`src/rtl/in_unit.sv`:
```
// MIX IN-instruction input controller: UART bytes -> 6-bit MIX codes -> 30-bit
// words written one block at a time through a request/store handshake.

module UartRX (
  input  logic       clk,
  input  logic       reset,
  input  logic       rx,
  output logic [7:0] data,
  output logic       valid
);
  localparam int CLKS_PER_BIT = 16;

  typedef enum logic [1:0] {RX_IDLE, RX_START, RX_DATA, RX_STOP} rx_state_t;

  rx_state_t   state, state_n;
  logic [3:0]  cnt, cnt_n;
  logic [2:0]  bit_idx, bit_n;
  logic [7:0]  sh, sh_n;
  logic        valid_n;
  logic [1:0]  sync;
  logic        rx_s;

  assign rx_s = sync[1];
  assign data = sh;

  always_ff @(posedge clk) begin
    if (reset) begin
      state   <= RX_IDLE;
      cnt     <= 4'd0;
      bit_idx <= 3'd0;
      sh      <= 8'd0;
      valid   <= 1'b0;
      sync    <= 2'b11;
    end else begin
      sync    <= {sync[0], rx};
      state   <= state_n;
      cnt     <= cnt_n;
      bit_idx <= bit_n;
      sh      <= sh_n;
      valid   <= valid_n;
    end
  end

  // Start bit is re-checked at mid-bit; data and stop bits are sampled mid-bit.
  always_comb begin
    state_n = state;
    cnt_n   = cnt;
    bit_n   = bit_idx;
    sh_n    = sh;
    valid_n = 1'b0;
    case (state)
      RX_IDLE: if (!rx_s) begin
        state_n = RX_START;
        cnt_n   = 4'd0;
      end
      RX_START: begin
        if (cnt == 4'(CLKS_PER_BIT/2 - 1)) begin
          cnt_n   = 4'd0;
          bit_n   = 3'd0;
          state_n = rx_s ? RX_IDLE : RX_DATA;
        end else cnt_n = cnt + 4'd1;
      end
      RX_DATA: begin
        if (cnt == 4'(CLKS_PER_BIT - 1)) begin
          cnt_n = 4'd0;
          sh_n  = {rx_s, sh[7:1]};
          if (bit_idx == 3'd7) state_n = RX_STOP;
          else bit_n = bit_idx + 3'd1;
        end else cnt_n = cnt + 4'd1;
      end
      RX_STOP: begin
        if (cnt == 4'(CLKS_PER_BIT - 1)) begin
          state_n = RX_IDLE;
          valid_n = rx_s;
        end else cnt_n = cnt + 4'd1;
      end
      default: state_n = RX_IDLE;
    endcase
  end
endmodule

module in_unit (
  input  logic        clk,
  input  logic        reset,
  input  logic        start,
  input  logic [5:0]  field,
  input  logic [11:0] addressin,
  input  logic        rx,
  input  logic        store,
  output logic [11:0] addressout,
  output logic [29:0] out,
  output logic        request,
  output logic        stop,
  output logic        busy,
  output logic        overrun
);
  logic [7:0]  rx_data, ch;
  logic        rx_valid;
  logic [5:0]  dec_code, unit;
  logic        dec_char, dec_cr;
  logic [11:0] address_next;
  logic        pending, line_end, asm_full, filled, req_fresh;
  logic [3:0]  word_cnt, last;
  logic [2:0]  char_cnt;
  logic [29:0] asm_reg, shifted;
  logic        accept, have_code;

  UartRX u_rx (.clk(clk), .reset(reset), .rx(rx), .data(rx_data), .valid(rx_valid));

  always_comb begin
    ch       = rx_data;
    dec_code = 6'd0;
    dec_char = 1'b0;
    dec_cr   = 1'b0;
    if (rx_data >= 8'h61 && rx_data <= 8'h7a) ch = rx_data - 8'd32;
    if (!rx_data[7]) begin
      if (ch == 8'd13) dec_cr = 1'b1;
      else if (ch >= 8'd32 && ch != 8'd127) begin
        dec_char = 1'b1;
        if      (ch >= 8'h41 && ch <= 8'h49) dec_code = 6'(ch - 8'd64);
        else if (ch >= 8'h4a && ch <= 8'h52) dec_code = 6'(ch - 8'd63);
        else if (ch >= 8'h53 && ch <= 8'h5a) dec_code = 6'(ch - 8'd61);
        else if (ch >= 8'h30 && ch <= 8'h39) dec_code = 6'(ch - 8'd18);
        else case (ch)
          8'h2e: dec_code = 6'd40;  8'h2c: dec_code = 6'd41;
          8'h28: dec_code = 6'd42;  8'h29: dec_code = 6'd43;
          8'h2b: dec_code = 6'd44;  8'h2d: dec_code = 6'd45;
          8'h2a: dec_code = 6'd46;  8'h2f: dec_code = 6'd47;
          8'h3d: dec_code = 6'd48;  8'h24: dec_code = 6'd49;
          8'h3c: dec_code = 6'd50;  8'h3e: dec_code = 6'd51;
          8'h40: dec_code = 6'd52;  8'h3b: dec_code = 6'd53;
          8'h3a: dec_code = 6'd54;  8'h27: dec_code = 6'd55;
          default: dec_code = 6'd0;
        endcase
      end
    end
  end

  // A store in the cycle request rises is ignored (req_fresh).
  assign last      = (unit == 6'd16) ? 4'd15 : 4'd13;
  assign accept    = request & store & ~req_fresh;
  assign have_code = line_end | (rx_valid & dec_char);
  assign shifted   = {asm_reg[23:0], line_end ? 6'd0 : dec_code};

  always_ff @(posedge clk) begin
    if (reset) begin
      busy <= 1'b0; request <= 1'b0; stop <= 1'b0; overrun <= 1'b0;
      addressout <= 12'd0; out <= 30'd0; unit <= 6'd0; address_next <= 12'd0;
      pending <= 1'b0; line_end <= 1'b0; asm_full <= 1'b0; filled <= 1'b0;
      req_fresh <= 1'b0; word_cnt <= 4'd0; char_cnt <= 3'd0; asm_reg <= 30'd0;
    end else begin
      stop      <= 1'b0;
      req_fresh <= 1'b0;
      if (!busy) begin
        if (start) begin
          unit <= field; addressout <= addressin; overrun <= 1'b0;
          word_cnt <= 4'd0; char_cnt <= 3'd0; line_end <= 1'b0;
          asm_full <= 1'b0; filled <= 1'b0; pending <= 1'b0;
          busy <= 1'b1; stop <= 1'b1;
        end
      end else begin
        if (accept) begin
          request    <= 1'b0;
          addressout <= addressout + 12'd1;
          word_cnt   <= word_cnt + 4'd1;
          if (word_cnt == last) begin
            if (pending) begin
              stop <= 1'b1; addressout <= address_next; pending <= 1'b0;
              line_end <= 1'b0; word_cnt <= 4'd0; char_cnt <= 3'd0; filled <= 1'b0;
            end else busy <= 1'b0;
          end
        end
        // Once the last word reaches the holding register, input is discarded.
        if (!filled) begin
          if (asm_full) begin
            if (!request) begin
              out <= asm_reg; request <= 1'b1; req_fresh <= 1'b1; asm_full <= 1'b0;
              if (word_cnt == last) filled <= 1'b1;
            end
            if (rx_valid && !line_end) overrun <= 1'b1;
          end else begin
            if (have_code) begin
              asm_reg  <= shifted;
              char_cnt <= char_cnt + 3'd1;
              if (char_cnt == 3'd4) begin
                char_cnt <= 3'd0;
                if (request) asm_full <= 1'b1;
                else begin
                  out <= shifted; request <= 1'b1; req_fresh <= 1'b1;
                  if (word_cnt == last) filled <= 1'b1;
                end
              end
            end
            if (rx_valid && dec_cr) line_end <= 1'b1;
          end
        end
        if (start) begin
          pending      <= 1'b1;
          address_next <= addressin;
        end
      end
    end
  end
endmodule

```
`config.mk`:
```
export PLATFORM = ihp-sg13g2
export DESIGN_NAME = in_unit
export DESIGN_NICKNAME = d
export VERILOG_FILES = /design/src/rtl/in_unit.sv
export SDC_FILE = /design/constraint.sdc
export NUM_CORES = 1
export LEC_CHECK = 0
export BUFFER_PORTS_ARGS = -buffer_cell sg13g2_buf_4
export CAP_MARGIN = 30
export CORE_MARGIN = 18
export CORE_UTILIZATION = 38
export CTS_CLUSTER_SIZE = 7
export DETAILED_ROUTE_END_ITERATION = 16
export SYNTH_ARGS = -nofsm -noshare
export SYNTH_HDL_FRONTEND = slang
export SYNTH_SLANG_ARGS = --single-unit
```
`constraint.sdc`:
```
create_clock -name clk -period 1.45 [get_ports clk]
set_input_delay 0.145 -clock clk [delete_from_list [all_inputs] [get_ports clk]]
set_output_delay 0.145 -clock clk [all_outputs]
set_load 0.03 [all_outputs]
```
# Word level (Yosys, flattened, before mapping)

Cells that the tools add are included.

Bits in registers: 126
Bits of input ports: 23
Output and inout port bits: 46
Word-level logic and storage cells: 229

$add $sub $neg: 10
Order comparisons: 11
Eq/ne operators: 40
Mux-type cells: 106
Bitwise operators: 10
Reductions and logical operators: 30

Operators by type and width:

| kind                  | number |
|---|---|
| $mux 30               | 5 |
| $eq 8x6->1 const B    | 15 |
| $pmux 6 s16           | 1 |
| $mux 12               | 5 |
| $mux 1                | 55 |
| $mux 6                | 8 |
| $mux 3                | 12 |
| $mux 4                | 9 |
| $ge 8x7->1 const B    | 4 |
| $le 8x7->1 const B    | 4 |
| $ge 8x6->1 const B    | 2 |
| $pmux 4 s4            | 1 |
| $mux 2                | 7 |
| $ne 2x1->1 const B    | 7 |
| $add 12x1->12 const B | 1 |
| $reduce_and 2->1      | 6 |
| $reduce_and 4->1      | 3 |
| $reduce_bool 2->1     | 6 |
| $sub 6x6->6 const B   | 2 |
| $ne 2x2->1 const B    | 5 |
| $add 4x1->4 const B   | 2 |
| $eq 8x4->1 const B    | 1 |
| $eq 8x7->1 const B    | 1 |
| $le 8x6->1 const B    | 1 |
| other kinds (26)      | 44 |

# Depth between registers and ports, before layout

Gate-level depths: netlist (run 1).

Depth in word-level cells: 17
Depth in mapped cells: 11
Gate-level depth less buffers: 6

# Modules after synthesis

A second synthesis (run 1) with hierarchy kept.

Cell total of the unflattened synthesis: 851
Area, all modules: 13045.1 um^2

By module, submodules not included:

| module  | times used | cells an instance | area each (um^2) | seq. area each (um^2) |
|---|---|---|---|---|
| in_unit | 1          | 739               | 11169.0          | 5192.8 |
| UartRX  | 1          | 112               | 1876.1           | 979.8 |

# Least setup slack after synthesis (run 1)

OpenSTA, ideal clock, no wires.

Path kind: register -> register
Start: reg u_rx.sh[0] (netlist: u_rx.data[0])
End: reg out[2]
Library setup time: 0.138 ns
Arrival time: 1.282 ns
Data required time: 1.312 ns
Setup slack: 0.030 ns
Stages on the path, launching flop included: 11
Path buffers: 4
Clock period less this slack: 1.420 ns
Cells stage by stage: dfrbpq_1 -> buf_8 -> nand4_1 -> or4_1 -> buf_4 -> a221oi_1 -> buf_4 -> nand2b_2 -> buf_8 -> nand2_2 -> a221oi_1

Cells in the longest elaborated chain, start to end: 17
Elaborated cells on any way between the ends: 62
Classes of those cells: add/sub: 5; order compare: 11; eq/ne: 19; mux: 17; bitwise: 2; reduce/logical: 8

RTL lines:

| element                                                 | RTL line | RTL |
|---|---|---|
| start: declaration                                      | 18       | `logic [7:0] sh, sh_n;` |
| start signal: assignment                                | 39       | `sh <= sh_n;` |
| $ge 8x7->1 / $le 8x7->1 (equally long branches)         | 115      | `if (rx_data >= 8'h61 && rx_data <= 8'h7a) ch = rx_data - 8'd32;` |
| $logic_and 1x1->1                                       | 115      |  |
| $mux 8 (*)                                              | 115      |  |
| $ge 8x6->1, or another cell as far along                | 123      | `else if (ch >= 8'h30 && ch <= 8'h39) dec_code = 6'(ch - 8'd18);` |
| $logic_and 1x1->1 / $pmux 6 s16 (equally long branches) | 123, 124 |  |
| $mux 6                                                  | 123      |  |
| $mux 6                                                  | 122      | `else if (ch >= 8'h53 && ch <= 8'h5a) dec_code = 6'(ch - 8'd61);` |
| $mux 6                                                  | 121      | `else if (ch >= 8'h4a && ch <= 8'h52) dec_code = 6'(ch - 8'd63);` |
| $mux 6                                                  | 120      | `if (ch >= 8'h41 && ch <= 8'h49) dec_code = 6'(ch - 8'd64);` |
| $mux 6                                                  | 118      | `else if (ch >= 8'd32 && ch != 8'd127) begin` |
| $mux 6                                                  | 117      | `if (ch == 8'd13) dec_cr = 1'b1;` |
| $mux 6                                                  | 116      | `if (!rx_data[7]) begin` |
| $mux 6                                                  | 143      | `assign shifted = {asm_reg[23:0], line_end ? 6'd0 : dec_code};` |
| $mux 30                                                 | 187      | `if (request) asm_full <= 1'b1;` |
| $mux 30                                                 | 185      | `if (char_cnt == 3'd4) begin` |
| $mux 30                                                 | 182      | `if (have_code) begin` |
| $mux 30                                                 | 175      | `if (asm_full) begin` |
| end signal: assignment                                  | 148      | `addressout <= 12'd0; out <= 30'd0; unit <= 6'd0; address_next <= 12'd0;` |
| end signal: assignment                                  | 177      | `out <= asm_reg; request <= 1'b1; req_fresh <= 1'b1; asm_full <= 1'b0;` |
| end signal: assignment                                  | 189      | `out <= shifted; request <= 1'b1; req_fresh <= 1'b1;` |
| end: declaration                                        | 91       | `output logic [29:0] out,` |

Mark *: on every way between the ends. The rest lies on a longest branch, timed or not. The select of a mux whose other input is x is not followed.
A chain may end at the register's enable or synchronous reset.

# Worst setup path in the final report (run 1)

Start: reg u_rx.sh[0] (netlist: u_rx.data[0])
End: reg out[28]

Cells in the longest elaborated chain, start to end: 12
Elaborated cells on any way between the ends: 17
Classes of those cells: add/sub: 1; order compare: 3; eq/ne: 3; mux: 4; bitwise: 2; reduce/logical: 4

RTL lines:

| element                                                                 | RTL line | RTL |
|---|---|---|
| $ge 8x7->1 / $le 8x7->1 (equally long branches)                         | 115      |  |
| $logic_and 1x1->1                                                       | 115      |  |
| $mux 8 (*)                                                              | 115      |  |
| $ge 8x6->1 / $ne 8x7->1 (equally long branches)                         | 118      |  |
| $logic_and 1x1->1                                                       | 118      |  |
| $mux 1                                                                  | 118      |  |
| $mux 1 (*)                                                              | 117      |  |
| $mux 1 (*)                                                              | 116      |  |
| $and 1x1->1 (*)                                                         | 142      | `assign have_code = line_end \| (rx_valid & dec_char);` |
| $or 1x1->1 (*)                                                          | 142      |  |
| $ne 3x3->1 (no source line) / $reduce_bool 2->1 (equally long branches) | -        |  |
| $reduce_and 6->1 (no source line) (*)                                   | -        |  |

Mark *: on every way between the ends. The rest lies on a longest branch, timed or not.

==> flow_metrics.py, run 1 <==
metrics = {
    "status": {
        "status": "complete, but fails checks",
        "violations": "fanout limit",
    },
    "detailed_routing": {
        "routed_wl_mm": 27.2,
        "remaining_drc_errors": 0,
        "wire_per_inst_um": 22.4,
        "dr_total_vias": 6825,
        "drt-metal2-wl_mm": 14.3,
        "ant_nets": 0,
        "drt_pass1_iterations": 5,
        "dr.first_iter.drc_count": 368,
        "wl_metal3_mm": 11.9,
        "via_per_inst": 5.62,
        "wl_metal4_um": 967,
    },
    "die": {
        "dieArea_sq_um": 49400,
        "n_tap_cell": 0,
        "die_y_um": 222,
        "core_sq_um": 34400,
        "dieWidth_um": 222,
        "initial_utilization_pct": 38.3,
        "io_pins": 69,
        "rows": 49,
    },
    "sta": {
        "rsz0062_at_grt": "yes",
        "drv_fanout": 1,
        "finalCriticalPeriod_ns": 1.42,
        "worst_slew_pin_slew_ns": 0.307,
        "setup_viol": 0,
        "finClkSkew_ns": 0.00502,
        "relSlewSlack_pct": 87.8,
        "clock.fmax_mhz": 705,
        "finalCritPeriodShare_pct": 97.9,
        "fin_ws_ns": 0.0307,
        "drv_slew": 0,
        "hold_violations": 0,
    },
    "layout": {
        "final_core_util_pct": 51.6,
        "diodes": 0,
        "nFillCells": 1974,
        "finalNetCount": 1238,
        "stdcell_count": 1215,
        "area_delta_synth_final_pct": 34.6,
        "regArea_sq_um": 6170,
        "multi_input_area_sq_um": 6420,
        "drive_gt1_share_pct": 15.5,
    },
    "critical_path": {
        "crit_path_start_kind": "flop",
        "worstPathRequired_ns": 1.69,
        "max_stage_delay_ns": 0.25,
        "crit_family": "simple AND/OR/NAND/NOR gates",
        "end_kind": "flop",
        "cp_num_buf_inv": 3,
        "worstSetupPathType": "reg -> reg",
        "cpMostUsedCell": "nor2_2",
        "slowest_stage": "or4_1",
        "r2r_setup_slack_ns": 0.03,
        "cp_max_fo": 8,
        "critPathArrivalTime_ns": 1.66,
        "worstPathCellList": "nand4_1 > or4_1 > a221oi_1 > buf_4 > nor2_2 > buf_8 > buf_16 > nor2_2 > nor3_2",
    },
    "yosys": {
        "synth_xor_area_share_pct": 1.54,
        "syn_inst": 878,
        "ys_seq_area_share_pct": 46.8,
        "ys_types": 34,
        "synth.area.mux_share_pct": 4.40,
        "synth_comb_area_leader": "simple AND/OR/NAND/NOR gates",
        "synthSimpleGateAreaFrac_pct": 27.7,
        "synthFlopType": "dfrbpq_1",
        "syn_area_sq_um": 13200,
        "synth_top_area_cell": "dfrbpq_1",
        "yosys_warnings": 1,
        "synth_common_cells": "nand2_1, dfrbpq_1, nor2_1, a21oi_1, o21ai_1",
        "synth_compound_area_share_pct": 13.6,
        "avgSynthCellArea_sq_um": 15.0,
        "synth_most_common_cell": "nand2_1",
        "synth.top_cell.area_share_pct": 46.8,
        "synthTopCellsByArea": "dfrbpq_1, nand2_1, a21oi_1",
        "synth_seq_cells": 126,
    },
    "power": {
        "p_seq_share_pct": 49.3,
        "p_comb_share_pct": 3.9,
        "ir_drop_mv": 12.2,
        "clockPowerShare_pct": 46.9,
        "power_density_nw_per_um2": 550,
        "switching_share_pct": 15.9,
        "cellInternalPower_mw": 8.20,
        "power_mw": 9.76,
        "switchingPower_mw": 1.56,
        "p_leak_nw": 1150,
    },
    "clocking": {
        "clockBufferDepth": 3,
        "cts_tree": "done",
        "clkSinkCount": 126,
        "clkTransAtPathRegs_ns": 0.02,
        "cts-buffers-inserted": 49,
        "cts_root_buffer": "buf_8",
        "cts.htree.levels": 5,
        "clock_latency_ns": 0.37,
    },
    "place": {
        "dpl.hpwl_mm": 20.6,
        "finalWeightedCongestion": 0.482,
        "port_buffers": 68,
        "dpl.cell_count": 1132,
        "pre_cts_slack_ns": -0.0685,
    },
    "hold_path": {
        "hp-class": "in -> reg",
    },
    "global_routing": {
        "grt_pass1_wl_mm": 43.5,
        "grt_max_degree": 17,
        "grt_use_total_pct": 7.47,
        "antenna_found_initial": 0,
        "grt-ovfl-total": 0,
        "grt_pass1_vias": 6976,
    },
    "job": {
        "drv_cap": 0,
    },
}
-- worst paths after layout --
| path | startpoint | cells past startpoint | to |
|---|---|---|---|
| hold / removal | reset | 3 | u_rx.data[2] |
| setup reg to reg | u_rx.data[0] | 9 | out[28] |
| hold reg to reg | u_rx.sync[0] | 1 | u_rx.sync[1] |
| setup / recovery | u_rx.data[0] | 9 | out[28] |
-- what timing repair did --
item / 4_1_cts / 5_1_grt
hold buffers: 20 / 0
endpoints found under the hold margin: 27 / 0
gates resized for setup: 3 / 52
setup endpoints to repair: 7 / 53
setup buffers: 1 / 11
pin swaps: 2 / 20
-- through the flow --
stage	TNS, ns	hold WS (ns)	instance area (sq um)
floorplan	0	0.250	14100
global placement	-0.0383	0.268	15500
detailed placement	-0.193	0.274	15500
CTS	-0.00108	0.0697	17400
global route	-1.07	0.0869	17700
finish	0	0.0762	17700
-- worst min-delay path, delay by kind of cell --
family	cells	cell delay (ns)
AOI/OAI and AO/OA	1	0.05
buffers and inverters	2	0.20
-- layout by cell type, fill, tap and decap left out, types with 15 or more instances in the layout --
cell | synthesis | layout
dlygate4sd3_1 | 0 | 20
nor2b_1 | 19 | 17
buf_2 | 15 | 20
inv_1 | 19 | 21
buf_1 | 46 | 109
nand2b_1 | 15 | 15
nand3_1 | 31 | 31
tiehi | 1 | 126
a21oi_1 | 83 | 82
o21ai_1 | 58 | 58
nor2_1 | 95 | 80
mux2_1 | 32 | 32
nor2_2 | 1 | 16
nand2_1 | 149 | 149
a221oi_1 | 16 | 16
dfrbpq_1 | 126 | 125
nor3_1 | 45 | 39
buf_4 | 5 | 73
and2_1 | 19 | 19
buf_16 | 0 | 17
buf_8 | 5 | 42
-- routing by layer --
layer	global-route usage [%]	vias to the layer above	part of all wire, %
Metal5	0	-	0
Metal4	0.0179	0	3.6
Metal3	12.1	148	44
Metal2	18.4	3008	53
Metal1	-	3669	-
-- cell families (layout without fill, tap and decap cells) --
logic type | count (synthesis) | in the layout
buffers and inverters | 91 | 303
AO/OA/AOI/OAI | 181 | 181
AND/OR/NAND/NOR | 433 | 433
XOR/XNOR | 14 | 14
multiplexers | 32 | 32
other | 1 | 126
flip-flops | 126 | 126
-- layout make-up --
type	count	area share [%]
clock buffer	49	8.47
clock inverter	2	0.0613
inverter	20	0.624
multi-input combinational	660	36.2
sequential	126	34.8
tie	126	5.15
timing repair buffer	232	14.7
-- power groups by stage --
stage                     clock [mW]  combinational, mW  sequential, mW
after CTS                       4.63              0.372            4.81
after global placement             0              0.334            4.84
final                           4.57              0.377            4.81
after global routing            4.82              0.419            4.81
after detailed placement           0              0.336            4.84
after floorplan                    0              0.177            4.86
No activity file was read; power rests on OpenSTA's default activity.
==> inputs of run 2 (changes only) <==
Settings changed: BUFFER_PORTS_ARGS -buffer_cell sg13g2_buf_4 to default, DONT_BUFFER_PORTS from default to 1, SETUP_SLACK_MARGIN from default to 0.15.
Clock period 1.45 ns to 1.7 ns, I/O delays scaled along.
==> flow_metrics.py, run 2 (synthesis gave the netlist of run 1 again) <==
metrics = {
    "status": {
        "status": "complete, but fails checks",
        "violations": "hold timing, fanout limit",
    },
    "global_routing": {
        "grt_max_degree": 70,
        "grt_use_total_pct": 7.41,
        "grt-ovfl-total": 0,
        "antenna_found_initial": 0,
        "grt_pass1_vias": 6715,
        "grt_pass1_wl_mm": 42.8,
    },
    "power": {
        "power_density_nw_per_um2": 504,
        "p_seq_share_pct": 49.5,
        "cellInternalPower_mw": 6.97,
        "p_leak_nw": 1210,
        "clockPowerShare_pct": 47.1,
        "p_comb_share_pct": 3.4,
        "ir_drop_mv": 7.74,
        "switchingPower_mw": 1.33,
        "switching_share_pct": 16.0,
    },
    "layout": {
        "drive_gt1_share_pct": 8.62,
        "layout_common_cells": "nand2_1, tiehi, dfrbpq_1",
        "area_delta_synth_final_pct": 25.0,
        "diodes": 0,
        "nFillCells": 2025,
        "stdcell_count": 1114,
        "finalNetCount": 1137,
        "final_common_cell": "nand2_1",
    },
    "die": {
        "core_sq_um": 34400,
        "dieWidth_um": 222,
        "die_y_um": 222,
        "dieArea_sq_um": 49400,
        "initial_utilization_pct": 38.3,
        "rows": 49,
        "io_pins": 69,
        "n_tap_cell": 0,
    },
    "detailed_routing": {
        "wire_per_inst_um": 25.2,
        "routed_wl_mm": 28.0,
        "dr_total_vias": 6677,
        "dr.first_iter.drc_count": 346,
        "drt-metal2-wl_mm": 14.5,
        "remaining_drc_errors": 0,
        "wl_metal3_mm": 12.5,
        "via_per_inst": 5.99,
        "drt_pass1_iterations": 5,
        "ant_nets": 0,
        "wl_metal4_mm": 1.02,
    },
    "sta": {
        "clock.fmax_mhz": 675,
        "worst_slew_pin_slew_ns": 0.347,
        "relSlewSlack_pct": 86.2,
        "drv_fanout": 2,
        "setup_viol": 0,
        "finClkSkew_ns": 0.00971,
        "rsz0062_at_grt": "yes",
        "finalCritPeriodShare_pct": 87.1,
        "setup-tns-final_ns": 0,
        "finalCriticalPeriod_ns": 1.48,
        "drv_slew": 0,
        "holdWs_ns": -0.00714,
        "hold_violations": 2,
    },
    "clocking": {
        "clockBufferDepth": 3,
        "clkTransAtPathRegs_ns": 0.03,
        "cts_root_buffer": "buf_8",
        "cts.htree.levels": 5,
        "cts-buffers-inserted": 49,
        "cts_tree": "done",
        "clock_latency_ns": 0.37,
        "clkSinkCount": 126,
    },
    "place": {
        "dpl.hpwl_mm": 19.2,
        "finalWeightedCongestion": 0.478,
        "dpl.cell_count": 1007,
        "port_buffers": 0,
    },
    "hold_path": {
        "hp-class": "in -> reg",
    },
    "critical_path": {
        "crit_path_start_kind": "flop",
        "cp_max_fo": 7,
        "worstPathRequired_ns": 1.92,
        "critPathArrivalTime_ns": 1.71,
        "worstSetupPathType": "reg -> reg",
        "end_kind": "flop",
    },
    "job": {
        "drv_cap": 0,
    },
}
==> run 2: cell count changes in the layout (fill, tap and decap cells not counted), moves of 5 or more <==
cell,delta
nor2_1,+13
buf_4,-68
buf_8,-8
buf_1,-44
dlygate4sd3_1,+21
nor3_2,-5
nor2_2,-13
nor3_1,+5
==> run 2: worst paths after layout <==
check	startpoint	to	slack, ns	depth (start not counted)
worst min-delay path	reset	request	-0.007	2
worst min register to register	u_rx.sync[0]	u_rx.sync[1]	0.28	1
worst max register to register	u_rx.data[7]	asm_reg[4]	0.22	6
worst max-delay path	u_rx.data[7]	asm_reg[4]	0.22	6
==> run 2: timing repair <==
item                                    4_1_cts  5_1_grt
resized for setup                             6       32
endpoints found under the hold margin        69       40
setup buffers                                 2        6
cloned                                        0        0
endpoints found under the setup margin       42       74
pin swaps                                     1        8
hold buffers                                 38        4
==> run 2: per-stage QoR <==
stage               hold WS [ns]  setup slack [ns]  utilization [%]  area, sq um  power, mW
floorplan                  0.266             0.280                -        14100       4.29
global placement           0.268            0.0874             40.7        14000       4.32
detailed placement         0.269            0.0456             40.7        14000       4.32
CTS                      -0.0569             0.158             47.1        16200       8.31
global route              0.0240            0.0711             47.9        16500       8.53
finish                  -0.00714             0.219             47.9        16500       8.30
==> run 2: area by class of cell <==
class	instances	area, sq um	area share [%]
clock inverters	2	10.9	0.0661
clock buffers	49	1500	9.13
tie cells	126	914	5.55
flip-flops and latches	126	6180	37.5
inverters	20	111	0.672
multi-input cells	660	6310	38.3
repair buffers	131	1450	8.78
==> run 2: power groups by stage <==
stage / logic, mW / clock network (mW) / registers, mW
CTS: 0.245 / 3.95 / 4.11
global route: 0.313 / 4.10 / 4.11
global placement: 0.182 / 0 / 4.14
finish: 0.280 / 3.91 / 4.11
detailed placement: 0.183 / 0 / 4.14
floorplan: 0.151 / 0 / 4.14
==> run 2: worst max-delay path, cell delays in order (launching register included) <==
cell and delay [ns]:
dfrbpq_1 0.21, nand2b_1 0.14, nor4_1 0.26, a21o_2 0.25, buf_1 0.18, nand2_1 0.15
o21ai_1 0.14
==> run 2: layer usage <==
layer   part of all wire (%)  GRT usage, %
Metal2                    52          17.8
Metal3                    45          12.3
Metal4                   3.7             0
Metal5                  0.17             0
==> inputs of run 3 (changes only) <==
--- a/config.mk
+++ b/config.mk
@@ -9,3 +9,3 @@
 export CORE_MARGIN = 18
-export CORE_UTILIZATION = 38
+export CORE_UTILIZATION = 65
 export CTS_CLUSTER_SIZE = 7
@@ -13,2 +13,3 @@
 export DONT_BUFFER_PORTS = 1
+export PLACE_DENSITY = 0.84
 export SETUP_SLACK_MARGIN = 0.15
==> constraint.sdc (replaced) <==
create_clock -name clk -period 1.7 [get_ports clk]
set_input_delay 0.34 -clock clk [delete_from_list [all_inputs] [get_ports clk]]
set_output_delay 0.34 -clock clk [all_outputs]
set_load 0.03 [all_outputs]
==> flow_metrics.py, run 3 (synthesis gave the netlist of run 1 again) <==
metrics = {
    "status": {
        "status": "complete, but fails checks",
        "violations": "fanout limit",
    },
    "die": {
        "die_y_um": 178,
        "dieWidth_um": 178,
        "core_sq_um": 19900,
        "initial_utilization_pct": 66.3,
        "dieArea_sq_um": 31800,
        "io_pins": 69,
        "n_tap_cell": 0,
        "rows": 37,
    },
    "power": {
        "p_seq_share_pct": 50.1,
        "clockPowerShare_pct": 47.6,
        "p_comb_share_pct": 2.2,
        "switchingPower_mw": 1.30,
        "switching_share_pct": 15.8,
        "power_mw": 8.21,
        "p_leak_nw": 360,
        "cellInternalPower_mw": 6.92,
        "power_density_nw_per_um2": 524,
        "ir_drop_mv": 10.3,
    },
    "sta": {
        "setup_viol": 0,
        "relSlewSlack_pct": 87.2,
        "worst_slew_pin_slew_ns": 0.320,
        "finalCriticalPeriod_ns": 1.54,
        "drv_fanout": 1,
        "hold_violations": 0,
        "rsz0062_at_grt": "yes",
        "finClkSkew_ns": 0.0241,
        "finalCritPeriodShare_pct": 90.6,
        "drv_slew": 0,
        "clock.fmax_mhz": 649,
        "setup-tns-final_ns": 0,
    },
    "layout": {
        "diodes": 0,
        "drive_gt1_share_pct": 8.27,
        "final_common_cell": "nand2_1",
        "finalNetCount": 1087,
        "stdcell_count": 1064,
        "final_core_util_pct": 78.9,
        "area_delta_synth_final_pct": 19.0,
        "layout_common_cells": "nand2_1, tiehi, dfrbpq_1",
        "nFillCells": 818,
        "design_area_sq_um": 15700,
    },
    "detailed_routing": {
        "remaining_drc_errors": 0,
        "ant_nets": 0,
        "dr_total_vias": 6730,
        "drt_pass1_iterations": 4,
        "wire_per_inst_um": 24.3,
        "dr.first_iter.drc_count": 529,
        "routed_wl_mm": 25.9,
        "via_per_inst": 6.33,
    },
    "global_routing": {
        "grt_max_degree": 108,
        "grt_pass1_vias": 6486,
        "grt_pass1_wl_mm": 41.1,
        "antenna_found_initial": 0,
        "grt_use_total_pct": 11.0,
        "grt-ovfl-total": 0,
    },
    "clocking": {
        "cts-buffers-inserted": 49,
        "clkTransAtPathRegs_ns": 0.03,
        "cts.htree.levels": 5,
        "cts_root_buffer": "buf_8",
        "clock_latency_ns": 0.38,
        "clkSinkCount": 126,
        "cts_tree": "done",
        "clockBufferDepth": 3,
    },
    "place": {
        "port_buffers": 0,
        "place_area_sq_um": 14000,
        "dpl.cell_count": 1003,
        "dpl.hpwl_mm": 18.0,
        "finalWeightedCongestion": 0.497,
    },
    "critical_path": {
        "crit_path_start_kind": "flop",
        "worstSetupPathType": "reg -> reg",
        "cp_max_fo": 7,
        "end_kind": "flop",
        "worstPathRequired_ns": 1.93,
        "critPathArrivalTime_ns": 1.77,
    },
    "hold_path": {
        "hp-class": "in -> reg",
    },
    "job": {
        "drv_cap": 0,
    },
}
run 3: cell types whose count changed in the layout (fill, tap and decap cells not counted), sizes merged:
cell         delta
dlygate4sd3    -40
buf            -10
run 3: layout make-up:
cell class                 instances  area [sq um]  share of cell area (%)
inverter                          20           111                   0.706
clock buffer                      49          1500                    9.59
sequential                       126          6170                    39.4
tie                              126           914                    5.83
timing repair buffer              81           673                    4.29
multi-input combinational        660          6300                    40.2
clock inverter                     2          10.9                  0.0694
run 3: repair_timing:
action	4_1_cts	5_1_grt
hold buffers	0	1
setup endpoints to repair	10	71
endpoints found under the hold margin	0	5
setup buffers	1	8
gates resized for setup	4	21
pin swaps	1	10
run 3: per-layer routing:
layer	GRT usage, %	wire (um)	vias up
Metal1	-	-	3366
Metal2	29.3	13200	3026
Metal3	15.9	10700	332
Metal4	0.199	1940	6
Metal5	0	28	-
run 3: final timing paths:
check                    start               to  slack [ns]  cells past startpoint
setup reg to reg  u_rx.data[4]           out[4]        0.16                      8
hold / removal           reset  address_next[4]        0.03                      1
hold reg to reg   u_rx.sync[0]     u_rx.sync[1]        0.28                      1
setup / recovery  u_rx.data[4]           out[4]        0.16                      8
run 3: worst max-delay path, stage by stage (launching register included):
cell	delay (ns)
dfrbpq_1	0.26
buf_2	0.16
and2_2	0.16
and3_1	0.13
a21oi_1	0.11
a21o_1	0.19
a221oi_1	0.19
buf_2	0.13
a221oi_1	0.08
run 3: power by group through the flow:
stage / sequential [mW] / clock [mW] / combinational, mW
6_report: 4.12 / 3.91 / 0.184
5_1_grt: 4.12 / 4.10 / 0.207
4_1_cts: 4.12 / 3.93 / 0.174
3_5_place_dp: 4.15 / 0 / 0.171
3_3_place_gp: 4.15 / 0 / 0.168
2_1_floorplan: 4.14 / 0 / 0.151
run 3: through the flow:
| step | setup slack [ns] | hold WS (ns) |
|---|---|---|
| floorplan | 0.280 | 0.266 |
| global placement | 0.135 | 0.268 |
| detailed placement | 0.0662 | 0.273 |
| CTS | 0.154 | 0.0418 |
| global route | 0.0384 | 0.00690 |
| finish | 0.160 | 0.0287 |
